<file path="src/rtl/alu_regfile_unit_pkg.sv">
// Shared opcodes and FSM encodings for the
// register-file execute unit.
package alu_pkg;

  localparam logic [2:0] OP_ADD = 3'b000;
  localparam logic [2:0] OP_SUB = 3'b001;
  localparam logic [2:0] OP_AND = 3'b010;
  localparam logic [2:0] OP_XOR = 3'b011;
  localparam logic [2:0] OP_OR  = 3'b100;
  localparam logic [2:0] OP_SLT = 3'b101;
  localparam logic [2:0] OP_SHL = 3'b110;
  localparam logic [2:0] OP_LDI = 3'b111;

  typedef enum logic [1:0] {
    S_IDLE = 2'd0,
    S_EXEC = 2'd1,
    S_WB   = 2'd2
  } state_t;

endpackage

</file>
<file path="src/rtl/alu_regfile_unit_if.sv">
// Instruction handshake, writeback report and
// debug read port of the execute unit.
interface alu_regfile_unit_if #(
  parameter int WIDTH = 32,
  parameter int NREGS = 4
);
  localparam int AW = $clog2(NREGS);

  logic             in_valid;
  logic             in_ready;
  logic [2:0]       in_op;
  logic [AW-1:0]    in_rd;
  logic [AW-1:0]    in_rs1;
  logic [AW-1:0]    in_rs2;
  logic [WIDTH-1:0] in_imm;
  logic             done;
  logic [WIDTH-1:0] result;
  logic             flag_z;
  logic             flag_c;
  logic             flag_v;
  logic [AW-1:0]    dbg_addr;
  logic [WIDTH-1:0] dbg_data;

  modport master (
    output in_valid, in_op, in_rd,
    output in_rs1, in_rs2, in_imm,
    output dbg_addr,
    input  in_ready, done, result,
    input  flag_z, flag_c, flag_v,
    input  dbg_data
  );

  modport slave (
    input  in_valid, in_op, in_rd,
    input  in_rs1, in_rs2, in_imm,
    input  dbg_addr,
    output in_ready, done, result,
    output flag_z, flag_c, flag_v,
    output dbg_data
  );

endinterface

</file>
<file path="src/rtl/alu_regfile_unit_alu.sv">
// Combinational ALU: result plus carry and
// signed-overflow for the selected opcode.
module alu_param
  import alu_pkg::*;
#(
  parameter int WIDTH = 32
) (
  input  logic [WIDTH-1:0] i_a,
  input  logic [WIDTH-1:0] i_b,
  input  logic [WIDTH-1:0] i_imm,
  input  logic [2:0]       i_op,
  output logic [WIDTH-1:0] o_y,
  output logic             o_c,
  output logic             o_v
);

  localparam int SHW = $clog2(WIDTH);
  localparam int MSB = WIDTH - 1;

  logic [WIDTH:0] w_sum;
  logic [WIDTH:0] w_dif;
  logic           w_ge;
  logic           w_lt;

  assign w_sum = {1'b0, i_a} + {1'b0, i_b};
  assign w_dif = {1'b0, i_a} - {1'b0, i_b};
  // no borrow out of the subtract means a >= b
  assign w_ge  = ~w_dif[WIDTH];
  assign w_lt  = $signed(i_a) < $signed(i_b);

  // opcode select for value and flags
  always_comb begin
    o_y = '0;
    o_c = 1'b0;
    o_v = 1'b0;
    unique case (i_op)
      OP_ADD: begin
        o_y = w_sum[MSB:0];
        o_c = w_sum[WIDTH];
        o_v = (i_a[MSB] == i_b[MSB]) &&
              (w_sum[MSB] != i_a[MSB]);
      end
      OP_SUB: begin
        o_y = w_dif[MSB:0];
        o_c = w_ge;
        o_v = (i_a[MSB] != i_b[MSB]) &&
              (w_dif[MSB] != i_a[MSB]);
      end
      OP_AND: o_y = i_a & i_b;
      OP_XOR: o_y = i_a ^ i_b;
      OP_OR:  o_y = i_a | i_b;
      OP_SLT: begin
        o_y = {{(WIDTH-1){1'b0}}, w_lt};
        o_c = w_ge;
      end
      OP_SHL: o_y = i_a << i_b[SHW-1:0];
      OP_LDI: o_y = i_imm;
      default: o_y = '0;
    endcase
  end

endmodule

</file>
<file path="src/rtl/alu_regfile_unit.sv">
// Execute unit: register file, operand capture,
// ALU stage and writeback, one instr per 3 clk.
module alu_regfile_unit
  import alu_pkg::*;
#(
  parameter int WIDTH = 32,
  parameter int NREGS = 4
) (
  input logic               clk,
  input logic               rst,
  alu_regfile_unit_if.slave bus
);

  localparam int AW = $clog2(NREGS);

  state_t           r_state;
  state_t           w_next;
  logic             w_ready;
  logic             w_accept;

  logic [WIDTH-1:0] r_rf [NREGS];

  logic [2:0]       r_op;
  logic [AW-1:0]    r_rd;
  logic [WIDTH-1:0] r_imm;
  logic [WIDTH-1:0] r_a;
  logic [WIDTH-1:0] r_b;

  logic [WIDTH-1:0] w_y;
  logic             w_c;
  logic             w_v;
  logic [WIDTH-1:0] r_y;
  logic             r_c;
  logic             r_v;

  logic [WIDTH-1:0] r_result;
  logic             r_z;
  logic             r_fc;
  logic             r_fv;
  logic             r_done;

  // next state and handshake decode
  always_comb begin
    w_next   = r_state;
    w_ready  = 1'b0;
    w_accept = 1'b0;
    unique case (r_state)
      S_IDLE: begin
        w_ready = 1'b1;
        if (bus.in_valid) begin
          w_accept = 1'b1;
          w_next   = S_EXEC;
        end
      end
      S_EXEC:  w_next = S_WB;
      S_WB:    w_next = S_IDLE;
      default: w_next = S_IDLE;
    endcase
  end

  // state register
  always_ff @(posedge clk) begin
    if (rst) r_state <= S_IDLE;
    else     r_state <= w_next;
  end

  // operands are read at accept so a prior
  // writeback is already visible
  always_ff @(posedge clk) begin
    if (rst) begin
      r_op  <= OP_ADD;
      r_rd  <= '0;
      r_imm <= '0;
      r_a   <= '0;
      r_b   <= '0;
    end else if (w_accept) begin
      r_op  <= bus.in_op;
      r_rd  <= bus.in_rd;
      r_imm <= bus.in_imm;
      r_a   <= r_rf[bus.in_rs1];
      r_b   <= r_rf[bus.in_rs2];
    end
  end

  alu_param #(
    .WIDTH (WIDTH)
  ) u_alu (
    .i_a   (r_a),
    .i_b   (r_b),
    .i_imm (r_imm),
    .i_op  (r_op),
    .o_y   (w_y),
    .o_c   (w_c),
    .o_v   (w_v)
  );

  // ALU result held internally until writeback
  always_ff @(posedge clk) begin
    if (rst) begin
      r_y <= '0;
      r_c <= 1'b0;
      r_v <= 1'b0;
    end else if (r_state == S_EXEC) begin
      r_y <= w_y;
      r_c <= w_c;
      r_v <= w_v;
    end
  end

  // register write and visible result/flags
  always_ff @(posedge clk) begin
    if (rst) begin
      for (int i = 0; i < NREGS; i++)
        r_rf[i] <= '0;
      r_result <= '0;
      r_z      <= 1'b0;
      r_fc     <= 1'b0;
      r_fv     <= 1'b0;
      r_done   <= 1'b0;
    end else begin
      r_done <= 1'b0;
      if (r_state == S_WB) begin
        r_rf[r_rd] <= r_y;
        r_result   <= r_y;
        r_z        <= (r_y == '0);
        r_fc       <= r_c;
        r_fv       <= r_v;
        r_done     <= 1'b1;
      end
    end
  end

  assign bus.in_ready = w_ready;
  assign bus.done     = r_done;
  assign bus.result   = r_result;
  assign bus.flag_z   = r_z;
  assign bus.flag_c   = r_fc;
  assign bus.flag_v   = r_fv;
  assign bus.dbg_data = r_rf[bus.dbg_addr];

endmodule
</file>
<file path="src/flat_wrapper.sv">
// flat-port wrapper written by rule: the top's interface ports become plain ports
module alu_regfile_unit_flat import alu_pkg::*;
#(
  parameter int WIDTH = 32,
  parameter int NREGS = 4
)
  (clk, rst, bus_in_valid, bus_in_op, bus_in_rd, bus_in_rs1, bus_in_rs2, bus_in_imm, bus_dbg_addr, bus_in_ready, bus_done, bus_result, bus_flag_z, bus_flag_c, bus_flag_v, bus_dbg_data);
  alu_regfile_unit_if #(.WIDTH(WIDTH), .NREGS(NREGS)) bus_i ();
  input logic clk;
  input logic rst;
  input wire logic [$bits(bus_i.in_valid)-1:0] bus_in_valid;
  input wire logic [$bits(bus_i.in_op)-1:0] bus_in_op;
  input wire logic [$bits(bus_i.in_rd)-1:0] bus_in_rd;
  input wire logic [$bits(bus_i.in_rs1)-1:0] bus_in_rs1;
  input wire logic [$bits(bus_i.in_rs2)-1:0] bus_in_rs2;
  input wire logic [$bits(bus_i.in_imm)-1:0] bus_in_imm;
  input wire logic [$bits(bus_i.dbg_addr)-1:0] bus_dbg_addr;
  output wire logic [$bits(bus_i.in_ready)-1:0] bus_in_ready;
  output wire logic [$bits(bus_i.done)-1:0] bus_done;
  output wire logic [$bits(bus_i.result)-1:0] bus_result;
  output wire logic [$bits(bus_i.flag_z)-1:0] bus_flag_z;
  output wire logic [$bits(bus_i.flag_c)-1:0] bus_flag_c;
  output wire logic [$bits(bus_i.flag_v)-1:0] bus_flag_v;
  output wire logic [$bits(bus_i.dbg_data)-1:0] bus_dbg_data;
  assign bus_i.in_valid = bus_in_valid;
  assign bus_i.in_op = bus_in_op;
  assign bus_i.in_rd = bus_in_rd;
  assign bus_i.in_rs1 = bus_in_rs1;
  assign bus_i.in_rs2 = bus_in_rs2;
  assign bus_i.in_imm = bus_in_imm;
  assign bus_i.dbg_addr = bus_dbg_addr;
  assign bus_in_ready = bus_i.in_ready;
  assign bus_done = bus_i.done;
  assign bus_result = bus_i.result;
  assign bus_flag_z = bus_i.flag_z;
  assign bus_flag_c = bus_i.flag_c;
  assign bus_flag_v = bus_i.flag_v;
  assign bus_dbg_data = bus_i.dbg_data;
  alu_regfile_unit #(.WIDTH(WIDTH), .NREGS(NREGS)) u_core (.clk(clk), .rst(rst), .bus(bus_i));
endmodule
</file>
<file path="config.mk">
export PLATFORM = ihp-sg13g2
export DESIGN_NAME = alu_regfile_unit_flat
export DESIGN_NICKNAME = d
export VERILOG_FILES = /design/src/rtl/alu_regfile_unit_pkg.sv /design/src/rtl/alu_regfile_unit_if.sv /design/src/rtl/alu_regfile_unit_alu.sv /design/src/rtl/alu_regfile_unit.sv /design/src/flat_wrapper.sv
export SDC_FILE = /design/constraint.sdc
export NUM_CORES = 1
export LEC_CHECK = 0
export BUFFER_PORTS_ARGS = -buffer_cell sg13g2_buf_2
export CELL_PAD_IN_SITES_DETAIL_PLACEMENT = 0
export CELL_PAD_IN_SITES_GLOBAL_PLACEMENT = 1
export CORE_ASPECT_RATIO = 1.1
export CORE_MARGIN = 35
export CORE_UTILIZATION = 45
export DETAILED_ROUTE_END_ITERATION = 12
export PLACE_DENSITY = 0.8
export SETUP_SLACK_MARGIN = 0.1
export SYNTH_ARGS = -nofsm -noshare
export SYNTH_HDL_FRONTEND = slang
export SYNTH_HIERARCHICAL = 1
export SYNTH_SLANG_ARGS = --single-unit
export TNS_END_PERCENT = 5
</file>
<file path="constraint.sdc">
create_clock -name clk -period 2.1 [get_ports clk]
set_input_delay 0 -clock clk [delete_from_list [all_inputs] [get_ports clk]]
set_output_delay 0 -clock clk [all_outputs]
set_load 0.05 [all_outputs]
</file>
# == Word level (Yosys, flattened, before mapping) ==
# Memory sizes are Yosys's and may differ from the RTL's. A register that Yosys moved wholly into a read port is not among the register bits.
# Index checks and enable logic that the tools add are counted.
# word_totals
out_inout_bits,69
memories,1
input_bits,46
reg_bits,109
wordCells,58
ramBits,128
# classes
muxes,16
eq_ne,14
bitwise,4
n_reduce_logical,7
n_lt_le_gt_ge,1
n_shift,1
n_addsub,2
# mem_list
name,depth,word_bits,read_ports,rd_ports_with_merged_regs,wr,line,rtl
u_core.r_rf,4,32,3,2,4,alu_regfile_unit.sv:21,logic [WIDTH-1:0] r_rf [NREGS];
# ops
cell,count
$pmux 32 s8,1
$add 32x32->33,1
$sub 32x32->33,1
$and 32x32->32,1
$logic_not 32->1,1
$lt 32x32->1,1
$mux 32,1
$or 32x32->32,1
$reduce_or 32->1,1
$shl 32x5->32,1
$xor 32x32->32,1
$eq 3x3->1 const B,4
$mux 1,9
$eq 3x2->1 const B,2
$mux 2,2
$pmux 1 s2,2
$pmux 2 s2,1
$eq 3x1->1 const B,1
$logic_not 3->1,1
$ne 1x1->1,3
$eq 2x1->1 const B,1
$eq 2x2->1 const B,1
$logic_and 1x1->1,2
$logic_not 2->1,1
4 further kinds,4

# == Logic depth before layout (Yosys ltp) ==
# Gate-level depths: netlist of the first run.
# depth
depth_word,6
depth_mapped,17
ltp_nobuf,14

# == By module ==
# Netlist of the first run, hierarchy kept.
# modules_own_cells
module,area_per_inst_um2,n_inst,cells_per_inst,seq_area_each_um2
alu_regfile_unit,27136.8,1,1442,14745.6
alu_param,11448.6,1,1151,0.0

# == Worst setup path before layout of the first run ==
# Ideal clock, no wire load.
# synth_timing
path_kind,flip-flop to flip-flop
start,"reg u_core.r_a[1], read port of u_core.r_rf"
end,reg u_core.r_y[30]
stages_incl_launch_ff,18
required_ps,1976
synth_period_minus_slack_ps,2089
n_path_buf,3
arrival_ps,1965
path_slack_ps,11
setup_ps,124
cell_sequence,dfrbpq_1 -> buf_8 -> and3_2 -> a21oi_2 -> a22oi_1 -> buf_2 -> a221oi_1 -> or4_1 -> buf_4 -> a221oi_1 -> nor3_1 -> o21ai_1 -> o21ai_1 -> a22oi_1 -> nand3b_1 -> a22oi_1 -> nand2_1 -> a21oi_1
# synth_between
elab_chain_cells,2
word_cells_on_any_way,4
cone_classes,add/sub: 2; shift: 1; mux: 1
# synth_rtl
element,line,rtl
"start, declared",alu_regfile_unit.sv:26,logic [WIDTH-1:0] r_a;
$sub 32x32->33 (tied with other cells),alu_regfile_unit_alu.sv:26,"assign w_dif = {1'b0, i_a} - {1'b0, i_b};"
$pmux 32 s8 (*),alu_regfile_unit_alu.sv:36,unique case (i_op)
net u_core.w_y[30],alu_regfile_unit.sv:29,logic [WIDTH-1:0] w_y;
"end signal, assigned",alu_regfile_unit.sv:104,r_y <= w_y;
"end, declared",alu_regfile_unit.sv:32,logic [WIDTH-1:0] r_y;
# Mark *: on every way through the listed nets, which the timed path passes. The rest lies on a longest branch.
# A chain may end at the register's enable or synchronous reset.

# == Worst setup path in the final report of the first run ==
# layout_timing
start,"reg u_core.r_a[6], read port of u_core.r_rf"
end,reg u_core.r_y[13]
# The elaborated chain is that of the path after synthesis.

==> reports/metrics.csv, run 1 <==
metric,value,unit
outcome,"complete, but fails checks",
violations,negative setup slack,
grt_max_degree,9,
vias,20900,
dp_hpwl,80.9,mm
dr.pass1.iters,5,
yosysWarnings,5,
nNetsFinal,3447,
finish.instance_area,46800,um2
wl_metal2,45.6,mm
cts_root_buffer,buf_16,
wl_metal4,5.84,mm
power.density,298,nW/um2
critPathMaxStageDelay,0.20,ns
die_h,377,um
start_util,45.8,%
ys.flop_type,dfrbpq_1,
total_power,13900,uW
avgViaCountPerCell,6.16,
comb_power_share,6.2,%
peakVddDrop,9.70,mV
grt_pass1_wl,148,mm
cp_slowest_cell,dfrbpq_2,
p_switching,2280,uW
crit_type,reg -> reg,
antenna_found_initial,0,
synth_cells,2593,
critPathArrivalTime,2.56,ns
gr-total-overflow,0,
drt_iter0_drc,1391,
worst_slack,-0.309,ns
synth_top_area_share,38.2,%
swShare,16.3,%
drc_errors,0,
clock_latency,0.28,ns
die-area,132000,um2
finalSetupViolations,23,
grt_pass1_vias,21100,
hold_path.class,in -> reg,
critPathRequiredTime,2.25,ns
critPathTopFamily,compound AO/OA/AOI/OAI gates,
place_area,43600,um2
path_cells,buf_8 > nand3_1 > a21oi_2 > nand3b_1 > buf_1 > buf_1 > buf_1 > buf_1 > buf_1 > buf_1 > a22oi_1 > nand2b_1 > a21o_1 > o21ai_1 > a21o_1 > o21ai_1 > xor2_1 > a221oi_1 > o21ai_1 > nand2_1 > a21oi_1,
wl,98.2,mm
p_leak,2.56,uW
synthTopCellsByArea,"dfrbpq_1, nand2_1, mux4_1, o21ai_1, a21oi_1",
avgSynthCellArea,14.9,um2
cts_buffers,47,
slew_violations,0,
worstMarginPinSlew,0.465,ns
wl_metal3,46.5,mm
path_depth,21,
crit_fanout,4,
ys_top_cells_by_count,"nand2_1, dfrbpq_1, o21ai_1, a21oi_1, buf_1",
skew,0.0108,ns
die_x,349,um
whs_path_depth,3,
cp-start-kind,flip-flop,
cell_internal_pwr,11700,uW
portBuffers,114,
clkPwrFrac,37.4,%
cts_max_path_buffers,3,
yosysSeqAreaShare,38.2,%
drv_fanout,0,
r2r_cells,21,
grt.total_usage,9.47,%
core-area,84300,um2
area_growth,21.2,%
cts_tree,built,
ant_nets,0,
fin_crit_sh,115,%
synth.largest_area_cell,dfrbpq_1,
gp_congestion,0.510,
relSlewSlack,81.4,%
nWellTaps,0,
rows,80,
place_ws,-0.283,ns
grt_setup_unrepaired,yes,
drive_gt1_share,8.11,%
ys_ff_latch,301,
synth.distinct_cells,37,
io_pins,115,
cts_max_level,3,
path_clk_slew,0.03,ns
p_seq_share,56.4,%
netlist_area,38600,um2
period_needed,2.41,ns
finalHoldViolCount,0,
yosysMostFrequentCell,nand2_1,
cap_violations,0,
path_common_cell,buf_1,
fmax,415,MHz
wl_per_cell,28.9,um
end_kind,flip-flop,
n_antenna_cell,0,
cts_num_sinks,301,
cp_num_buf_inv,7,
## path summary, 6_finish.rpt
path	to	slack, ns	startpoint
max	u_core/r_y[13]	-0.31	u_core/r_a[6]
min	u_core/r_b[21]	0.1	rst
max reg2reg	u_core/r_y[13]	-0.31	u_core/r_a[6]
min reg2reg	u_core/bus.result[31]	0.30	u_core/bus.result[31]
## power by group through the flow
stage	Sequential [uW]	Combinational [uW]	Clock, uW
6_report	7860	864	5210
5_1_grt	7860	935	5450
4_1_cts	7860	853	5250
3_5_place_dp	7920	804	0
3_3_place_gp	7920	798	0
2_1_floorplan	7900	611	0
## cells in the final DEF, fill, tap and decap left out, types with 47 or more instances in the layout
| cell type | n |
|---|---|
| a21oi_1 | 241 |
| dfrbpq_1 | 293 |
| a21o_1 | 47 |
| nand2_1 | 569 |
| a22oi_1 | 87 |
| mux4_1 | 97 |
| nand2b_1 | 130 |
| nor2_1 | 96 |
| buf_16 | 49 |
| buf_1 | 518 |
| mux2_1 | 77 |
| inv_1 | 73 |
| tiehi | 301 |
| o21ai_1 | 267 |
| buf_2 | 177 |
## area by class of cell
type                    instances  area, um2
multi-input cells            1929      21000
flip-flops and latches        301      14800
repair buffers                746       6230
tie cells                     301       2180
clock buffers                  50       2250
inverters                      75        412
fillers                      4795      37600
## state kept, by name, indices dropped and copies added, names as in the netlist, 3 cells and up
signal	flops
u_core/r_rf	128
u_core/r_imm	32
u_core/r_op	3
u_core/r_b	32
u_core/r_y	32
u_core/bus.result	32
u_core/r_a	32
## layer usage
metal | part of all wire (%) | track usage [%]
Metal3 | 47 | 16.2
Metal2 | 46 | 21.3
Metal5 | 0.29 | 0.0750
Metal4 | 5.9 | 0.769
## worst register-to-register path, delay by kind of cell (launching register included)
kind	cells	stage delay [ns]
DFF	1	0.20
and+or+nand+nor	4	0.44
xor gates and xnor gates	1	0.11
AOI/OAI and AO/OA	9	1.02
buffers and inverters	7	0.49
## through the flow
stage / std cells / hold slack, ns / utilization (%) / TNS [ns]
4_1_cts: 3401 / 0.0486 / 55.4 / -3.55
2_1_floorplan: 2893 / 0.103 / - / 0
3_5_place_dp: 3297 / 0.177 / 51.7 / -4.14
6_report: 3402 / 0.0957 / 55.5 / -3.92
5_1_grt: 3402 / 0.0769 / 55.5 / -8.20
3_3_place_gp: 3297 / 0.178 / 51.7 / -1.61
## timing repair
action	CTS	global route
hold endpoints to repair	37	0
setup buffers	17	1
resized for setup	23	19
endpoints found under the setup margin	27	34
pin swaps	31	19
hold buffers	37	0
## kinds of logic after synthesis
family	Yosys count	synth area share [%]
and+or+nand+nor	1001	20.8
AOI/OAI and AO/OA	700	18.0
buffers and inverters	362	7.70
DFF	301	38.2
muxes	174	13.2
xor gates and xnor gates	54	2.03
other	1	0.0188
No activity file was read; power rests on OpenSTA's default activity.
==> run 2, diff against run 1 <==
--- a/config.mk
+++ b/config.mk
@@ -5,14 +5,16 @@
 export SDC_FILE = /design/constraint.sdc
 export NUM_CORES = 1
 export LEC_CHECK = 0
+export ABC_AREA = 1
 export BUFFER_PORTS_ARGS = -buffer_cell sg13g2_buf_2
 export CELL_PAD_IN_SITES_DETAIL_PLACEMENT = 0
 export CELL_PAD_IN_SITES_GLOBAL_PLACEMENT = 1
 export CORE_ASPECT_RATIO = 1.1
 export CORE_MARGIN = 35
-export CORE_UTILIZATION = 45
+export CORE_UTILIZATION = 43
 export DETAILED_ROUTE_END_ITERATION = 12
-export PLACE_DENSITY = 0.8
+export PLACE_DENSITY = 0.79
+export REMOVE_ABC_BUFFERS = 1
 export SETUP_SLACK_MARGIN = 0.1
 export SYNTH_ARGS = -nofsm -noshare
 export SYNTH_HDL_FRONTEND = slang
==> run 2 against run 1 <==
Clock skew up 0.0059 ns; largest power group unchanged; area after synthesis fell by 4.0%; sequential power rose by 4.2%; the run still ends with negative setup slack unresolved; setup slack lost 0.61 ns; clock-buffer cell count stayed put; synthesized cell count is 14% higher; flip-flop and latch count unchanged; die area is 0.41% higher; clock power is essentially flat; critical endpoint is now u_core/r_y[1]; via count rose by 12%.
==> reports/metrics.csv, run 2 <==
metric,value,unit
yosysMostFrequentCell,nand2_1,
crit_fanout,5,
final_cells,3879,
slew_violations,0,
die-area,132000,um2
end_kind,flip-flop,
finalHoldViolCount,0,
n_antenna_cell,0,
synth_comb_area_leader,compound AO/OA/AOI/OAI gates,
vias,23600,
avgSynthCellArea,12.5,um2
finalSetupViolations,25,
p_seq_share,50.8,%
tns,-12.46,ns
hold_path.class,in -> reg,
critPathArrivalTime,3.18,ns
drt_iter0_drc,1618,
clock_latency,0.29,ns
netlist_area,37100,um2
largest_reg_flops,128,
synthTopCellsByArea,"dfrbpq_1, nand2_1, o21ai_1, a21oi_1, inv_1",
p_switching,3670,uW
skew,0.0167,ns
violations,negative setup slack,
gr-total-overflow,0,
synth_top_area_share,39.8,%
die_h,378,um
utilization,54.6,%
cell_internal_pwr,12400,uW
synth_cells,2967,
regMostFlops,u_core/r_rf,
drv_fanout,0,
grt_max_degree,9,
gp_congestion,0.547,
antenna_found_initial,0,
critPathMaxStageDelay,0.21,ns
grt.total_usage,10.5,%
metal4_usage,0.916,%
post-place-cells,3701,
io_pins,115,
ys_ff_latch,301,
swShare,22.8,%
use_metal3,16.5,%
nWellTaps,0,
cp_num_buf_inv,28,
dr.pass1.iters,5,
core-area,84600,um2
drive_gt1_share,10.1,%
ant_nets,0,
synth.largest_area_cell,dfrbpq_1,
grt_pass1_vias,22400,
outcome,"complete, but fails checks",
cts_buffers,47,
area_growth,24.8,%
period_needed,3.02,ns
cap_violations,0,
rows,80,
top_usage_layer,Metal2,
peakVddDrop,9.42,mV
synthMuxAreaShare,0.147,%
final_common_cell,nand2_1,
synthSimpleGateAreaFrac,23.9,%
synth_compound_area_share,25.4,%
drc_errors,0,
ys.flop_type,dfrbpq_1,
comb_power_share,16.9,%
fin_crit_sh,144,%
yosysSeqAreaShare,39.8,%
critPathRequiredTime,2.25,ns
avgViaCountPerCell,6.07,
path_clk_slew,0.03,ns
power.density,349,nW/um2
yosysWarnings,5,
start_util,43.8,%
final_cell_mix,"nand2_1, buf_1, o21ai_1",
synth_xor_xnor_area_share,0.548,%
cts_max_path_buffers,3,
worstMarginPinSlew,0.566,ns
cp_slowest_cell,o21ai_1,
synth.distinct_cells,38,
grt_setup_unrepaired,yes,
cp-start-kind,flip-flop,
wl,109,mm
critPathTopFamily,buffers and inverters,
p_leak,2.61,uW
wl_per_cell,28.2,um
clkPwrFrac,32.4,%
fmax,331,MHz
use_metal2,25.6,%
worst_slack,-0.923,ns
path_depth,34,
cts_max_level,3,
crit_type,reg -> reg,
r2r_cells,34,
relSlewSlack,77.4,%
ys_top_cells_by_count,"nand2_1, o21ai_1, a21oi_1, inv_1, dfrbpq_1",
nNetsFinal,3924,
grt_pass1_wl,161,mm
dp_hpwl,88.2,mm
cts_num_sinks,301,
portBuffers,114,
whs_path_depth,3,
die_x,350,um
cts_tree,built,
path_common_cell,buf_1,
cts_root_buffer,buf_16,
## run 2: cell types whose count changed in the layout (fill, tap and decap cells not counted), sizes merged, moves of 78 or more
cell,change
o21ai,+199
inv,+269
nor2,+78
nand2,+125
mux4,-97
a21oi,+129
nand2b,-83
## run 2: kinds of logic after synthesis
group / count (synthesis)
and+or+nand+nor: 1108
DFF: 301
muxes: 3
other: 1
buffers and inverters: 541
xor gates and xnor gates: 14
AOI/OAI and AO/OA: 999
## run 2: layout make-up
| class | count | area (um2) |
|---|---|---|
| Fill cell | 4988 | 38400 |
| Sequential cell | 301 | 14800 |
| Inverter | 344 | 1920 |
| Tie cell | 301 | 2180 |
| Multi-Input combinational cell | 2124 | 18600 |
| Timing Repair Buffer | 759 | 6530 |
| Clock buffer | 50 | 2250 |
## run 2: power groups by stage
stage	sequential, uW	combinational, uW	clock [uW]
3_5_place_dp	8250	2370	0
4_1_cts	8190	2560	5260
2_1_floorplan	8220	1340	0
3_3_place_gp	8240	2340	0
5_1_grt	8210	2990	5460
6_report	8190	2720	5220
## run 2: path summary, 6_finish.rpt
kind	startpoint	end	slack, ns
worst max-delay path	u_core/r_a[1]	u_core/r_y[1]	-0.92
worst min-delay path	bus_in_rs1[1]	u_core/r_a[12]	0.06
worst max register to register	u_core/r_a[1]	u_core/r_y[1]	-0.92
worst min register to register	u_core/r_imm[10]	u_core/r_imm[10]	0.29
## run 2: worst reg2reg max path: cells and delay by family, from the launching register on
family	cells	stage delay [ns]
xor gates and xnor gates	1	0.12
buffers and inverters	28	2.05
and+or+nand+nor	3	0.24
AOI/OAI and AO/OA	2	0.28
DFF	1	0.20
## run 2: per-stage QoR
stage / hold slack (ns) / cell area (um2) / setup slack [ns] / total power [uW]
final: 0.0618 / 46200 / -0.923 / 16100
after global routing: 0.0405 / 46200 / -1.02 / 16700
after CTS: 0.0100 / 46000 / -0.480 / 16000
after detailed placement: 0.212 / 42400 / -0.554 / 10600
after global placement: 0.207 / 42400 / -0.480 / 10600
after floorplan: 0.0527 / 37400 / -1.99 / 9560
## run 2: repair_timing
item | CTS | global route
hold endpoints to repair | 40 | 0
hold buffers | 39 | 0
pin swaps | 29 | 18
resized for setup | 23 | 57
cloned | 0 | 0
endpoints found under the setup margin | 27 | 33
setup buffers | 85 | 4
## run 2: per-layer routing
layer,wire [um],vias up
Metal1,-,11600
Metal2,53500,10800
Metal3,47100,1142
Metal4,8700,26
Metal5,181,-
==> run 3, diff against run 2 <==
--- a/config.mk
+++ b/config.mk
@@ -15,7 +15,7 @@
 export DETAILED_ROUTE_END_ITERATION = 12
 export PLACE_DENSITY = 0.79
 export REMOVE_ABC_BUFFERS = 1
-export SETUP_SLACK_MARGIN = 0.1
+export SETUP_SLACK_MARGIN = 0.02
 export SYNTH_ARGS = -nofsm -noshare
 export SYNTH_HDL_FRONTEND = slang
 export SYNTH_HIERARCHICAL = 1
==> run 3 against run 2 <==
The run still ends with negative setup slack unresolved; power fell by 0.20%; fmax grew 7.7%; die area did not move; register-to-register slack gained 0.22 ns; combinational power is 1% lower; wire length shrank 0.75%; largest power group unchanged; highest routed layer unchanged.
==> reports/metrics.csv, run 3 (synthesized netlist as in run 2, its figures left out) <==
metric,value,unit
gr-total-overflow,0,
clkPwrFrac,32.4,%
finalHoldViolCount,0,
fill_cells,4996,
largest_reg_flops,128,
critPathRequiredTime,2.25,ns
final_common_cell,nand2_1,
finish.instance_area,46200,um2
drt_iter0_drc,1601,
rows,80,
p_seq_share,50.9,%
slew_violations,0,
hold_path.class,in -> reg,
portBuffers,114,
finalSetupViolations,24,
worst_slack,-0.706,ns
total_power,16100,uW
drc_errors,0,
cts_max_path_buffers,3,
grt_pass1_vias,22400,
worstMarginPinSlew,0.562,ns
swShare,22.7,%
power.density,349,nW/um2
dp_hpwl,88.2,mm
n_antenna_cell,0,
final_cell_mix,"nand2_1, buf_1, o21ai_1",
cp_slowest_cell,dfrbpq_2,
crit_fanout,5,
crit_type,reg -> reg,
clock_latency,0.29,ns
period_needed,2.81,ns
wl_per_cell,28.1,um
die_h,378,um
grt_setup_unrepaired,yes,
peakVddDrop,9.41,mV
critPathMaxStageDelay,0.21,ns
ant_nets,0,
p_leak,2.61,uW
hp-start,bus_in_rs2[1],
cts_max_level,3,
avgViaCountPerCell,6.06,
die_x,350,um
drive_gt1_share,9.64,%
violations,negative setup slack,
skew,0.0165,ns
cap_violations,0,
outcome,"complete, but fails checks",
fmax,356,MHz
cts_buffers,47,
grt_pass1_wl,161,mm
dr.pass1.iters,5,
critPathArrivalTime,2.96,ns
regMostFlops,u_core/r_rf,
antenna_found_initial,0,
startpoint,u_core/r_a[1],
path_clk_slew,0.03,ns
wl,109,mm
start_util,43.8,%
grt_max_degree,9,
place_area,42400,um2
cell_internal_pwr,12400,uW
cts_num_sinks,301,
cts_tree,built,
place_ws,-0.554,ns
comb_power_share,16.7,%
die-area,132000,um2
vias,23400,
gp_congestion,0.547,
drv_fanout,0,
grt.total_usage,10.5,%
io_pins,115,
core-area,84600,um2
cp-start-kind,flip-flop,
p_switching,3660,uW
utilization,54.5,%
area_growth,24.6,%
nNetsFinal,3915,
fin_crit_sh,134,%
relSlewSlack,77.6,%
end_kind,flip-flop,
timing.rr.start,u_core/r_a[1],
nWellTaps,0,
cts_root_buffer,buf_16,
run 3: cell types whose count changed in the layout (fill, tap and decap cells not counted), moves of 3 or more:
| cell | delta |
|---|---|
| buf_1 | +12 |
| buf_2 | -21 |
| buf_4 | +3 |
| buf_8 | -4 |
run 3: metrics by stage:
| stage | setup TNS (ns) | cells | hold slack [ns] |
|---|---|---|---|
| after floorplan | -148.45 | 3070 | 0.0527 |
| after global placement | -6.55 | 3701 | 0.207 |
| after detailed placement | -7.95 | 3701 | 0.212 |
| after CTS | -7.28 | 3875 | 0.0100 |
| after global routing | -16.12 | 3870 | 0.0405 |
| final | -11.06 | 3870 | 0.0635 |
run 3: routing by layer:
metal   up-vias  wire (um)  track usage [%]
Metal5        -        158           0.0232
Metal4       16       8410            0.916
Metal3     1137      46900             16.5
Metal2    10700      53100             25.6
Metal1    11600          -                -
run 3: cell type report:
type | instances | area [um2] | share of cell area, %
clock buffer | 50 | 2250 | 4.87
inverter | 344 | 1930 | 4.18
multi-input combinational | 2124 | 18600 | 40.4
sequential | 301 | 14700 | 32.0
tie | 301 | 2180 | 4.73
timing repair buffer | 750 | 6420 | 13.9
run 3: repair_timing:
action / CTS / global route
gates resized for setup: 22 / 42
pin swaps: 26 / 19
setup buffers: 85 / 7
hold buffers: 39 / 0
endpoints found under the hold margin: 40 / 0
endpoints found under the setup margin: 25 / 32
run 3: final timing paths:
path,endpoint,slack [ns],cells after the start
hold / removal,u_core/r_b[7],0.06,3
hold reg to reg,u_core/r_imm[10],0.29,2
setup / recovery,u_core/r_y[17],-0.71,31
setup reg to reg,u_core/r_y[17],-0.71,31
run 3: power by group through the flow:
stage | clock (uW) | sequential [uW] | combinational [uW]
global placement | 0 | 8240 | 2340
floorplan | 0 | 8220 | 1340
CTS | 5260 | 8190 | 2550
global route | 5460 | 8210 | 2960
detailed placement | 0 | 8250 | 2370
finish | 5220 | 8190 | 2680
run 3: critical path: cells and delay by family, from the launching register on:
family,cells,cell delay (ns)
and+or+nand+nor,18,1.42
buffers and inverters,10,0.73
AOI/OAI and AO/OA,2,0.16
xor gates and xnor gates,1,0.14
DFF,1,0.21
